### src/rtl/alu_pkg.sv
// Shared ALU definitions: operand width, MUL decode codes, MUL sequencer state encoding.
// Latency: n/a (types, constants and a pure decode helper only).
// Backpressure: n/a.
//
// Imported by the ALU control decoder and by alu_mul_sequencer so both agree
// on the MUL encoding and on the operand width.
package alu_pkg;

    // Operand / result-word width of the integer datapath.
    localparam int DATA_WIDTH = 24;

    // ALUOp value that decode emits for the multiply class.
    localparam logic [1:0] ALUOP_MUL = 2'b11;

    // Operation code selecting MUL within that class.
    localparam logic [3:0] OP_MUL = 4'b0101;

    // Multiply sequencer states.
    typedef enum logic [1:0] {
        IDLE = 2'd0,
        RUN  = 2'd1,
        DONE = 2'd2
    } mul_state_e;

    // True when the decoded (operation, ALUOp) pair is a MUL. Decode uses this
    // to raise start on the sequencer.
    function automatic logic is_mul_op(input logic [3:0] op, input logic [1:0] aluop);
        return (op == OP_MUL) && (aluop == ALUOP_MUL);
    endfunction

endpackage

### src/rtl/alu_mul_sequencer_if.sv
// Decode/writeback-facing bundle of the MUL sequencer.
// Latency: n/a (wiring only).
// Backpressure: busy is the stall back to decode; there is no ready on the result.
//
// Signals:
//   start, kill      decode -> sequencer  issue / flush
//   op_a, op_b       decode -> sequencer  multiplicand / multiplier
//   busy             sequencer -> hazard  stall request
//   done             sequencer -> wb      one-cycle result strobe
//   result_lo/hi     sequencer -> wb      low / high product words
// master = decode/writeback side, slave = the sequencer.
interface alu_mul_sequencer_if #(
    parameter int DATA_WIDTH = alu_pkg::DATA_WIDTH
);
    logic                  start;
    logic                  kill;
    logic [DATA_WIDTH-1:0] op_a;
    logic [DATA_WIDTH-1:0] op_b;
    logic                  busy;
    logic                  done;
    logic [DATA_WIDTH-1:0] result_lo;
    logic [DATA_WIDTH-1:0] result_hi;

    modport master (
        output start,
        output kill,
        output op_a,
        output op_b,
        input  busy,
        input  done,
        input  result_lo,
        input  result_hi
    );

    modport slave (
        input  start,
        input  kill,
        input  op_a,
        input  op_b,
        output busy,
        output done,
        output result_lo,
        output result_hi
    );
endinterface

### src/rtl/alu_mul_sequencer.sv
// Unsigned radix-2 shift-add multiplier for the ALU MUL op, one multiplier bit per cycle.
// Latency: accept at edge E0, DATA_WIDTH RUN cycles, done in cycle DATA_WIDTH+1 (fewer RUN cycles with MUL_EARLY_TERM_EN).
// Backpressure: busy stalls the pipeline in RUN/DONE; start outside IDLE is dropped, never queued.
//
// Ports:
//   clk     rising-edge clock
//   reset   asynchronous active-high reset
//   mul_if  slave side of alu_mul_sequencer_if (start/kill/op_a/op_b in,
//           busy/done/result_lo/result_hi out)
//
// Build option: define MUL_EARLY_TERM_EN to leave RUN as soon as the remaining
// multiplier bits are all zero. The product is unchanged because the
// multiplicand is shifted left in place, so nothing needs realigning.
//
// COUNT_WIDTH must satisfy 2**COUNT_WIDTH >= DATA_WIDTH.
module alu_mul_sequencer #(
    parameter int DATA_WIDTH  = alu_pkg::DATA_WIDTH,
    parameter int COUNT_WIDTH = 5
) (
    input  logic               clk,
    input  logic               reset,
    alu_mul_sequencer_if.slave mul_if
);
    import alu_pkg::*;

    localparam int PROD_WIDTH = 2 * DATA_WIDTH;

    // Count value during the final full-width RUN step.
    localparam logic [COUNT_WIDTH-1:0] LAST_COUNT = COUNT_WIDTH'(DATA_WIDTH - 1);

    // ------------------------------------------------------------------
    // State
    // ------------------------------------------------------------------
    mul_state_e              state_q,  state_d;
    logic [PROD_WIDTH-1:0]   acc_q,    acc_d;
    logic [PROD_WIDTH-1:0]   mcand_q,  mcand_d;
    logic [DATA_WIDTH-1:0]   mplier_q, mplier_d;
    logic [COUNT_WIDTH-1:0]  count_q,  count_d;
    logic [PROD_WIDTH-1:0]   result_q, result_d;
    logic                    busy_q,   busy_d;
    logic                    done_q,   done_d;

    // Datapath helpers for one RUN step.
    logic [PROD_WIDTH-1:0]   acc_step;
    logic [DATA_WIDTH-1:0]   mplier_shift;
    logic                    last_step;

    // ------------------------------------------------------------------
    // Next-state logic
    // ------------------------------------------------------------------
    always_comb begin
        state_d  = state_q;
        acc_d    = acc_q;
        mcand_d  = mcand_q;
        mplier_d = mplier_q;
        count_d  = count_q;
        result_d = result_q;
        done_d   = 1'b0;

        // One shift-add step. The accumulator is twice the operand width,
        // so the sum can never overflow.
        acc_step     = acc_q + (mplier_q[0] ? mcand_q : '0);
        mplier_shift = mplier_q >> 1;

`ifdef MUL_EARLY_TERM_EN
        // Stop once no set multiplier bits remain; further steps would only
        // add zero.
        last_step = (count_q == LAST_COUNT) || (mplier_shift == '0);
`else
        last_step = (count_q == LAST_COUNT);
`endif

        unique case (state_q)
            IDLE: begin
                // kill has priority over start: a flushed issue is dropped.
                if (mul_if.start && !mul_if.kill) begin
                    state_d  = RUN;
                    mcand_d  = {{DATA_WIDTH{1'b0}}, mul_if.op_a};
                    mplier_d = mul_if.op_b;
                    acc_d    = '0;
                    count_d  = '0;
                end
            end

            RUN: begin
                if (mul_if.kill) begin
                    // Abort: results keep the previous product, no done.
                    state_d = IDLE;
                end else begin
                    acc_d    = acc_step;
                    mcand_d  = mcand_q << 1;
                    mplier_d = mplier_shift;
                    count_d  = count_q + COUNT_WIDTH'(1);
                    if (last_step) begin
                        // Result and done are loaded together so that both
                        // are visible from the first DONE cycle.
                        state_d  = DONE;
                        result_d = acc_step;
                        done_d   = 1'b1;
                    end
                end
            end

            DONE: begin
                // kill here also lands in IDLE; done has already been
                // presented for this cycle and cannot be withdrawn.
                state_d = IDLE;
            end

            default: begin
                state_d = IDLE;
            end
        endcase

        // Registered stall: decode covers the accept cycle itself
        // combinationally, this flop covers RUN and DONE.
        busy_d = (state_d != IDLE);
    end

    // ------------------------------------------------------------------
    // Registers
    // ------------------------------------------------------------------
    always_ff @(posedge clk or posedge reset) begin
        if (reset) begin
            state_q  <= IDLE;
            acc_q    <= '0;
            mcand_q  <= '0;
            mplier_q <= '0;
            count_q  <= '0;
            result_q <= '0;
            busy_q   <= 1'b0;
            done_q   <= 1'b0;
        end else begin
            state_q  <= state_d;
            acc_q    <= acc_d;
            mcand_q  <= mcand_d;
            mplier_q <= mplier_d;
            count_q  <= count_d;
            result_q <= result_d;
            busy_q   <= busy_d;
            done_q   <= done_d;
        end
    end

    // ------------------------------------------------------------------
    // Outputs: all straight from flops, no input-to-output paths.
    // ------------------------------------------------------------------
    assign mul_if.busy      = busy_q;
    assign mul_if.done      = done_q;
    assign mul_if.result_lo = result_q[DATA_WIDTH-1:0];
    assign mul_if.result_hi = result_q[PROD_WIDTH-1:DATA_WIDTH];

endmodule

### src/flat_wrapper.sv
// flat-port wrapper written by rule: the top's interface ports become plain ports
module alu_mul_sequencer_flat import alu_pkg::*;
#(
    parameter int DATA_WIDTH  = alu_pkg::DATA_WIDTH,
    parameter int COUNT_WIDTH = 5
)
  (clk, reset, mul_if_start, mul_if_kill, mul_if_op_a, mul_if_op_b, mul_if_busy, mul_if_done, mul_if_result_lo, mul_if_result_hi);
  alu_mul_sequencer_if #(.DATA_WIDTH(DATA_WIDTH)) mul_if_i ();
  input  logic clk;
  input  logic reset;
  input wire logic [$bits(mul_if_i.start)-1:0] mul_if_start;
  input wire logic [$bits(mul_if_i.kill)-1:0] mul_if_kill;
  input wire logic [$bits(mul_if_i.op_a)-1:0] mul_if_op_a;
  input wire logic [$bits(mul_if_i.op_b)-1:0] mul_if_op_b;
  output wire logic [$bits(mul_if_i.busy)-1:0] mul_if_busy;
  output wire logic [$bits(mul_if_i.done)-1:0] mul_if_done;
  output wire logic [$bits(mul_if_i.result_lo)-1:0] mul_if_result_lo;
  output wire logic [$bits(mul_if_i.result_hi)-1:0] mul_if_result_hi;
  assign mul_if_i.start = mul_if_start;
  assign mul_if_i.kill = mul_if_kill;
  assign mul_if_i.op_a = mul_if_op_a;
  assign mul_if_i.op_b = mul_if_op_b;
  assign mul_if_busy = mul_if_i.busy;
  assign mul_if_done = mul_if_i.done;
  assign mul_if_result_lo = mul_if_i.result_lo;
  assign mul_if_result_hi = mul_if_i.result_hi;
  alu_mul_sequencer #(.DATA_WIDTH(DATA_WIDTH), .COUNT_WIDTH(COUNT_WIDTH)) u_core (.clk(clk), .reset(reset), .mul_if(mul_if_i));
endmodule
### config.mk
export PLATFORM = asap7
export DESIGN_NAME = alu_mul_sequencer_flat
export DESIGN_NICKNAME = d
export VERILOG_FILES = /design/src/rtl/alu_pkg.sv /design/src/rtl/alu_mul_sequencer_if.sv /design/src/rtl/alu_mul_sequencer.sv /design/src/flat_wrapper.sv
export SDC_FILE = /design/constraint.sdc
export NUM_CORES = 1
export LEC_CHECK = 0
export BUFFER_PORTS_ARGS = -buffer_cell BUFx4_ASAP7_75t_R
export CAP_MARGIN = 30
export CORE_AREA = 1 1 26.3 26.5
export CORNER = BC
export DETAILED_ROUTE_END_ITERATION = 8
export DIE_AREA = 0 0 27.3 27.5
export HOLD_SLACK_MARGIN = 5.0
export PLACE_DENSITY_LB_ADDON = 0.1
export SETUP_SLACK_MARGIN = 30.0
export SLEW_MARGIN = 15
export SYNTH_ARGS = -nofsm -noshare
export SYNTH_HDL_FRONTEND = slang
export SYNTH_SLANG_ARGS = --single-unit
### constraint.sdc
# times in ps, capacitances in fF
create_clock -name clk -period 550 [get_ports clk]
set_clock_uncertainty 5 [all_clocks]
set_input_delay 0 -clock clk [delete_from_list [all_inputs] [get_ports clk]]
set_output_delay 0 -clock clk [all_outputs]
set_load 1 [all_outputs]
==> results.cfg, run 1 <==
[run_status]
status = finished, violations left
violations = max-slew violations

[sta]
slew_violations = 80
slew_headroom_pct = -59.4
tightest_slew_ps = 510
timing.fmax_mhz = 1860
min_period_ps = 536
hold_viol = 0
setup_tns_ps = 0
setup_violations = 0
rsz0062_at_grt = false
period_share_pct = 97.5

[hold_path]
min_from = mul_if_op_a[19]
whs_path_depth = 8
hold_path.class = input port to flip-flop
holdPathEnd = u_core.mcand_q[19]

[synthesis]
syn_avg_cell_area_um2 = 0.132
synth_warnings = 1
syn_area_um2 = 222
ys_seq_area_share_pct = 30.1
ys_ff_latch = 176
netlist_instances = 1686
ys_types = 42

[drt]
drc = 0
drtAntennaViolNets = 0
drtIter0Drc = 366
first_pass_iters = 6
num_vias = 17430
wl_per_cell_um = 2.45
avgViaCountPerCell = 7.46
drt-total-wl_um = 5710

[clocking]
clk_pin_slew_ps = 12
clock_path_buffers = 2
cts_hold_buf = 222
cts_root_buffer = BUFx8
cts_tree = built
cts_buffers = 17
cts_resized = 0
cts_setup_buffers = 0
cts.sinks = 176
clk_latency_ps = 71
htree_levels = 4

[worst_setup_path]
rrSetupSlack_ps = 14
timing.critical_path.cells = BUFx6f -> NOR2x1 -> XNOR2x2 -> NAND2x1 -> OR3x1 -> OAI22x1 -> AO21x1 -> OR4x1 -> OA211x2 -> OA211x2
slowest_delay_ps = 62
rr_endpoint = u_core.result_q[46]
endpoint_kind = flip-flop
worst_r2r_path_depth = 10
arrival_ps = 584
cpMaxStageDelayCell = DFFASRHQNx1
crit_type = flip-flop to flip-flop
cpMostUsedCell = OA211x2
crit_family = simple AND/OR/NAND/NOR gates
cp.required_ps = 598
cp_max_fo = 116
path_buf_inv = 1
setup.worst_path.start_class = flip-flop
r2r_start = u_core.mplier_q[0]

[grt]
grt_overflow = 0
grt_pass1_wl_um = 8670
grt_pass1_vias = 15504
track_usage_pct = 9.16
grt_max_degree = 117

[floorplanning]
io_pins = 102
die-area_um2 = 751
initial_core_util_pct = 34.6
rows = 94
dieHeight_um = 27.5
fp.coreArea_um2 = 641
dieWidth_um = 27.3

[placement]
numPortBuffers = 101
hpwlAfterDp_um = 4040
gp_congestion = 0.566
placed_cells = 2059

[cells_and_area]
mostFrequentLayoutCell = BUFx2
nets = 2140
drive_above_1_share_pct = 40.0
n_antenna_cell = 0
syn_to_final_growth_pct = 18.3
final_cells = 2336
final_cell_mix = 246 x BUFx2, 176 x DFFASRHQNx1, 176 x TIEHIx1

[pwr]
leakage_nw = 151
ir_worst_vdd_uv = 3650
power.density_mw_per_mm2 = 9170

[job]
max-cap-violations = 0
## Yosys cell counts, drive strengths merged
cell type	count	area (µm²)
OA222	3	0.525
OAI22	28	4.08
AOI22	4	0.583
OA22	5	0.729
OR3	111	9.71
AO211	17	3.97
MAJ	33	4.33
AND2	51	4.46
NAND3	10	1.60
NAND2	77	6.74
OA21	59	6.02
AOI21	91	10.6
AOI221	8	1.63
XNOR2	114	18.3
INV	164	7.17
AO22	52	6.82
OA211	62	7.23
AO33	5	0.729
OR2	64	5.60
AO31	18	4.20
OAI21	20	2.33
OR4	45	4.59
OA31	6	1.31
AO221	18	2.62
FA	1	0.204
TIEHI	1	0.0437
AO32	9	1.05
XOR2	1	0.160
AOI211	7	1.22
NOR2	83	7.26
BUF	155	11.6
AND5	3	0.350
AND4	10	1.02
DFFASRHQN	176	66.7
OR5	15	1.75
OA221	2	0.467
AO21	116	10.1
NOR3	3	0.481
AND3	39	3.41
## metrics by stage
stage	instance area [µm²]	setup slack [ps]	total power, mW	utilization [%]	hold WS [ps]
detailed placement	237	172	1.81	37.0	16.6
global route	262	130	2.49	40.9	4.68
CTS	261	164	2.41	40.6	5.02
finish	262	13.8	2.41	40.9	6.60
global placement	237	176	1.80	36.9	16.3
floorplan	229	79.8	1.71	-	-1.27
## cell type report
| class | count | area (µm²) |
|---|---|---|
| clock buffers | 19 | 5.55 |
| inverters | 164 | 7.22 |
| multi-input cells | 1190 | 136 |
| fillers | 3283 | 379 |
| flip-flops and latches | 176 | 66.7 |
| clock inverters | 13 | 1.87 |
| tie cells | 176 | 7.70 |
| well taps | 236 | 6.88 |
| repair buffers | 362 | 30.0 |
## kinds of logic after synthesis
group	after synthesis	share of synthesized area (%)
buffers and inverters	319	8.45
AO/OA/AOI/OAI	530	29.9
XOR/XNOR	115	8.32
AND/OR/NAND/NOR	511	21.2
adder cells (fa/ha/maj)	34	2.04
flip-flops	176	30.1
other	1	0.0197
## flip-flops by register name, summed over array words and instances (netlist names)
signal,flops
u_core.acc_q,48
u_core.mcand_q,48
u_core.result_q,48
u_core.mplier_q,24
u_core.count_q,5
u_core.mul_if.busy,1
u_core.mul_if.done,1
u_core.state_q,1
## worst reg2reg max path: stages (launching register included)
cell and delay [ps]:
DFFASRHQNx1 62, BUFx6f 35, NOR2x1 208, XNOR2x2 41, NAND2x1 17, OR3x1 27, OAI22x1 15, AO21x1 33
OR4x1 28, OA211x2 26, OA211x2 25
## where the power goes
part	internal [mW]	switching, mW
Clock	0.309	0.236
Sequential	0.483	0.192
Combinational	0.637	0.549
## layer usage
metal	GRT usage [%]	wire length, µm
M2	21.7	2340
M3	18.8	2900
M4	2.29	351
M5	1.87	113
M6	0	0
M7	0	0
## worst max-delay path by stage
stage | startpoint | cells after the start | endpoint
final | u_core.mplier_q[0] | 10 | u_core.result_q[46]
after global routing | u_core.mplier_q[0] | 10 | u_core.result_q[46]
after CTS | u_core.mplier_q[0] | 10 | u_core.result_q[46]
after detailed placement | u_core.mplier_q[0] | 10 | u_core.result_q[46]
after global placement | u_core.mplier_q[0] | 10 | u_core.result_q[46]
after floorplan | u_core.mplier_q[0] | 17 | u_core.result_q[38]
No activity file was read; power rests on OpenSTA's default activity.
==> run 2: changes to the inputs <==
--- a/config.mk
+++ b/config.mk
@@ -15,5 +15,4 @@
 export PLACE_DENSITY_LB_ADDON = 0.1
 export SETUP_SLACK_MARGIN = 30.0
-export SLEW_MARGIN = 15
 export SYNTH_ARGS = -nofsm -noshare
 export SYNTH_HDL_FRONTEND = slang
==> constraint.sdc (replaced) <==
# times in ps, capacitances in fF
create_clock -name clk -period 550 [get_ports clk]
set_clock_uncertainty 5 [all_clocks]
set_input_delay 82.5 -clock clk [delete_from_list [all_inputs] [get_ports clk]]
set_output_delay 82.5 -clock clk [all_outputs]
set_load 1 [all_outputs]
==> run 2 against run 1 <==
The run now ends clean. Largest power group unchanged. Critical path depth grew 2. Cell area decreased by 6.9%. Critical endpoint is now u_core.acc_q[40]. Setup slack improved by 110 ps. Largest cell class unchanged. Critical path type unchanged.
==> results.cfg, run 2 (synthesized netlist as in run 1, its figures left out) <==
[placement]
placed_cells = 2058
numPortBuffers = 101
gp_congestion = 0.569
hpwlAfterDp_um = 3970

[drt]
drtIter0Drc = 438
avgViaCountPerCell = 7.85
wl_per_cell_um = 2.66
drc = 0
drt-total-wl_um = 5560
num_vias = 16408
first_pass_iters = 4
drtAntennaViolNets = 0

[hold_path]
hold_path.class = input port to flip-flop

[job]
max-cap-violations = 0

[pwr]
power.density_mw_per_mm2 = 9690
power_mw = 2.37
leakage_nw = 139
ir_worst_vdd_uv = 3250

[worst_setup_path]
arrival_ps = 463
rrSetupSlack_ps = 123
cp_max_fo = 26
cp.required_ps = 586
critPathLaunch = u_core.mplier_q[0]
endpoint_kind = flip-flop
setup.worst_path.start_class = flip-flop
worst_r2r_path_depth = 12
crit_end = u_core.acc_q[40]
rr_endpoint = u_core.acc_q[40]
crit_type = flip-flop to flip-flop
r2r_start = u_core.mplier_q[0]

[grt]
grt_pass1_vias = 14566
track_usage_pct = 8.92
grt_overflow = 0
grt_max_degree = 93
grt_pass1_wl_um = 8400

[run_status]
status = finished clean

[cells_and_area]
n_antenna_cell = 0
largestRegisters = u_core.acc_q: 48 flops, u_core.mcand_q: 48 flops, u_core.result_q: 48 flops
final_cells = 2089
final_cell_mix = 176 x DFFASRHQNx1, 176 x TIEHIx1, 162 x INVx1
nets = 1894
drive_above_1_share_pct = 31.9
nFillCells = 3236
syn_to_final_growth_pct = 10.1

[clocking]
clk_latency_ps = 84
cts_setup_buffers = 0
cts.sinks = 176
cts_tree = built
cts_buffers = 17
htree_levels = 4
clock_path_buffers = 2
cts_hold_buf = 0
clk_pin_slew_ps = 13
cts_resized = 0
cts_root_buffer = BUFx8

[sta]
period_share_pct = 77.7
tightest_slew_ps = 246
rsz0062_at_grt = false
setup_violations = 0
min_period_ps = 427
slew_headroom_pct = 23.1
setup_tns_ps = 0
slew_violations = 0
timing.fmax_mhz = 2340
hold_viol = 0

[floorplanning]
dieHeight_um = 27.5
die-area_um2 = 751
fp.coreArea_um2 = 641
rows = 94
dieWidth_um = 27.3
io_pins = 102
initial_core_util_pct = 34.6
## run 2: final cells by class
class / instances / area, µm² / share of cell area (%)
clock buffers: 24 / 6.50 / 2.66
inverters: 164 / 7.22 / 2.96
repair buffers: 116 / 12.3 / 5.02
multi-input cells: 1190 / 136 / 55.8
flip-flops and latches: 176 / 66.7 / 27.3
clock inverters: 7 / 0.569 / 0.233
well taps: 236 / 6.88 / 2.82
tie cells: 176 / 7.70 / 3.15
## run 2: where the power goes
group / total, mW / leakage [nW] / switching (mW) / internal [mW]
clock network: 0.567 / 6.85 / 0.215 / 0.352
logic: 1.13 / 113 / 0.532 / 0.593
registers: 0.674 / 19.6 / 0.192 / 0.482
## run 2: metrics by stage
stage / cell area, µm² / utilization (%) / hold slack, ps / setup slack, ps
floorplan: 229 / - / 32.2 / 79.8
global placement: 237 / 36.9 / 33.4 / 145
detailed placement: 237 / 37.0 / 33.9 / 141
CTS: 244 / 38.1 / 25.4 / 131
global route: 244 / 38.1 / 23.5 / 108
finish: 244 / 38.1 / 28.3 / 123
## run 2: how the worst min path moves through the flow
stage	end	startpoint	cells after the start	slack (ps)
5_1_grt	u_core.mcand_q[0]	mul_if_op_a[0]	2	24
6_report	u_core.mcand_q[0]	mul_if_op_a[0]	2	28
3_5_place_dp	u_core.mplier_q[11]	u_core.mplier_q[11]	1	34
4_1_cts	u_core.mcand_q[0]	mul_if_op_a[0]	2	25
3_3_place_gp	u_core.mplier_q[4]	u_core.mplier_q[4]	1	33
2_1_floorplan	u_core.mplier_q[10]	u_core.mplier_q[10]	1	32
## run 2: routing by layer
layer | wire (µm) | global-route usage (%) | vias up
M1 | - | - | 6067
M2 | 2300 | 21.4 | 9555
M3 | 2810 | 18.2 | 699
M4 | 339 | 2.11 | 87
M5 | 107 | 1.78 | 0
M6 | 0 | 0 | 0
M7 | 0 | 0 | -
## run 2: critical path, stage by stage, from the launching register on
cell and delay (ps):
DFFASRHQNx1 53, BUFx3 34, OR3x1 34, FAx1 26, INVx1 20, OR4x1 28, AND5x1 21, AO21x1 28
AO221x1 33, AO21x1 32, AO21x1 33, NAND3x1 18, AO32x1 19
==> run 3: changes to the inputs <==
- clock period: 550 -> 366 ps (I/O delays scaled with it)
==> run 3 against run 2 <==
Flip-flop and latch count is the same. Clock-buffer cell count is the same. Critical path type unchanged. Via count grew 5.6%. Clock power grew 59%. Cell area grew 6.5%. Worst hold slack lost 23 ps. Utilization grew 2.5 points. First-iteration DRC count shrank 24%. Sequential power grew 45%. Global-route usage grew 0.41 points. Sequential share of layout area shrank 1.7 points. Final cell count grew 7.0%. Critical endpoint is now u_core.acc_q[36].
==> results.cfg, run 3 (synthesized netlist as in run 1, its figures left out) <==
[cells_and_area]
multiInputGateArea_um2 = 137
nets = 2039
n_antenna_cell = 0
regArea_um2 = 66.7
design_area_um2 = 260
final_cell_mix = 176 x DFFASRHQNx1, 176 x TIEHIx1, 161 x INVx1
syn_to_final_growth_pct = 17.2
nFillCells = 3298
drive_above_1_share_pct = 38.5
post-route-util_pct = 40.5
largestRegisters = u_core.acc_q: 48 flops, u_core.mcand_q: 48 flops, u_core.result_q: 48 flops

[grt]
grt_pass1_vias = 14848
grt_max_degree = 75
track_usage_pct = 9.32
grt_overflow = 0
grt_pass1_wl_um = 8700

[floorplanning]
dieWidth_um = 27.3
dieHeight_um = 27.5
fp.coreArea_um2 = 641
rows = 94
io_pins = 102
initial_core_util_pct = 34.6
die-area_um2 = 751

[worst_setup_path]
cp_max_fo = 5
cpMaxStageDelayCell = DFFASRHQNx1
cp.required_ps = 402
path_buf_inv = 1
crit_family = compound AO/OA/AOI/OAI gates
endpoint_kind = flip-flop
timing.critical_path.cells = OR3x2 -> FAx1 -> INVx1 -> OR4x1 -> AND5x2 -> AO21x2 -> AO221x1 -> AO211x2 -> AO21x2 -> NAND3x1 -> AO32x1
setup.worst_path.start_class = flip-flop
cpMostUsedCell = AO21x2
crit_type = flip-flop to flip-flop
arrival_ps = 391
slowest_delay_ps = 46

[drt]
wl_per_cell_um = 2.69
wl_m2_um = 2460
drt-total-wl_um = 6010
wl_m4_um = 373
drtIter0Drc = 335
num_vias = 17323
avgViaCountPerCell = 7.75
first_pass_iters = 4
routed-wl-m3_um = 3090
drc = 0
drtAntennaViolNets = 0

[pwr]
leakage_nw = 157
power.density_mw_per_mm2 = 14600
power_mw = 3.79
ir_worst_vdd_uv = 5530

[sta]
min_period_ps = 355
timing.fmax_mhz = 2820
hold_viol = 0
slew_violations = 0
tightest_slew_ps = 219
timing.hold.ws_ps = 5.64
period_share_pct = 97.0
slew_headroom_pct = 31.7
rsz0062_at_grt = true
setup_violations = 0

[clocking]
cts.sinks = 176
htree_levels = 4
clk_pin_slew_ps = 13
cts_buffers = 17
cts_tree = built
clk_latency_ps = 93
clock_path_buffers = 2
cts_root_buffer = BUFx8

[placement]
gp_congestion = 0.568
numPortBuffers = 101
placed_area_um2 = 241
hpwlAfterDp_um = 4290

[job]
max-cap-violations = 0

[hold_path]
hold_path.class = input port to flip-flop

[run_status]
status = finished clean
run 3: timing repair:
item                                    in CTS  in global routing
hold buffers                                 3                 39
pin swaps                                    9                 69
gates cloned                                 2                  7
gates resized for setup                      8                 55
hold endpoints to repair                     8                 39
setup buffers                                7                 48
endpoints found under the setup margin      47                 56
run 3: final timing paths:
kind / start / cells after the start / end / slack (ps)
max in group asynchronous: reset / 5 / u_core.result_q[38] / 218
worst min register to register: u_core.mplier_q[9] / 1 / u_core.mplier_q[9] / 34
min in group asynchronous: reset / 4 / u_core.mplier_q[20] / 14
worst max register to register: u_core.mplier_q[0] / 11 / u_core.acc_q[36] / 11
worst max-delay path: u_core.mplier_q[0] / 11 / u_core.acc_q[36] / 11
worst min-delay path: mul_if_op_b[22] / 4 / u_core.mplier_q[22] / 6
run 3: cell type report:
cell class              count  area share [%]
tie cells                 176            2.96
well taps                 236            2.65
inverters                 164            2.80
clock buffers              24            2.56
repair buffers            261            10.2
flip-flops and latches    176            25.7
multi-input cells        1190            52.8
clock inverters             8           0.376
run 3: worst register-to-register path, stage by stage (launching register included):
cell and delay, ps:
DFFASRHQNx1 46, OR3x2 32, FAx1 23, INVx1 20, OR4x1 29, AND5x2 24, AO21x2 24, AO221x1 30
AO211x2 22, AO21x2 23, NAND3x1 18, AO32x1 21
run 3: power by group:
| group | switching [mW] | total (mW) | internal (mW) | leakage (nW) |
|---|---|---|---|---|
| sequential | 0.253 | 0.976 | 0.724 | 19.6 |
| clock | 0.339 | 0.903 | 0.564 | 7.23 |
| combinational | 0.888 | 1.91 | 1.02 | 130 |
| total | 1.48 | 3.79 | 2.31 | 157 |
run 3: per-layer routing:
layer  vias to the layer above  global-route usage (%)  share of wire, %
M7                           -                       0                 0
M6                           0                       0                 0
M5                           0                    1.58               1.5
M4                          75                    2.25               6.2
M3                         698                    19.3                51
M2                       10193                    22.2                41
M1                        6357                       -                 -
run 3: per-stage QoR:
step	std cells	TNS, ps	setup slack, ps
6_report	2235	0	11.2
2_1_floorplan	1861	-581	-32.0
3_3_place_gp	2095	0	13.0
3_5_place_dp	2096	0	11.6
5_1_grt	2235	0	5.24
4_1_cts	2140	0	28.3
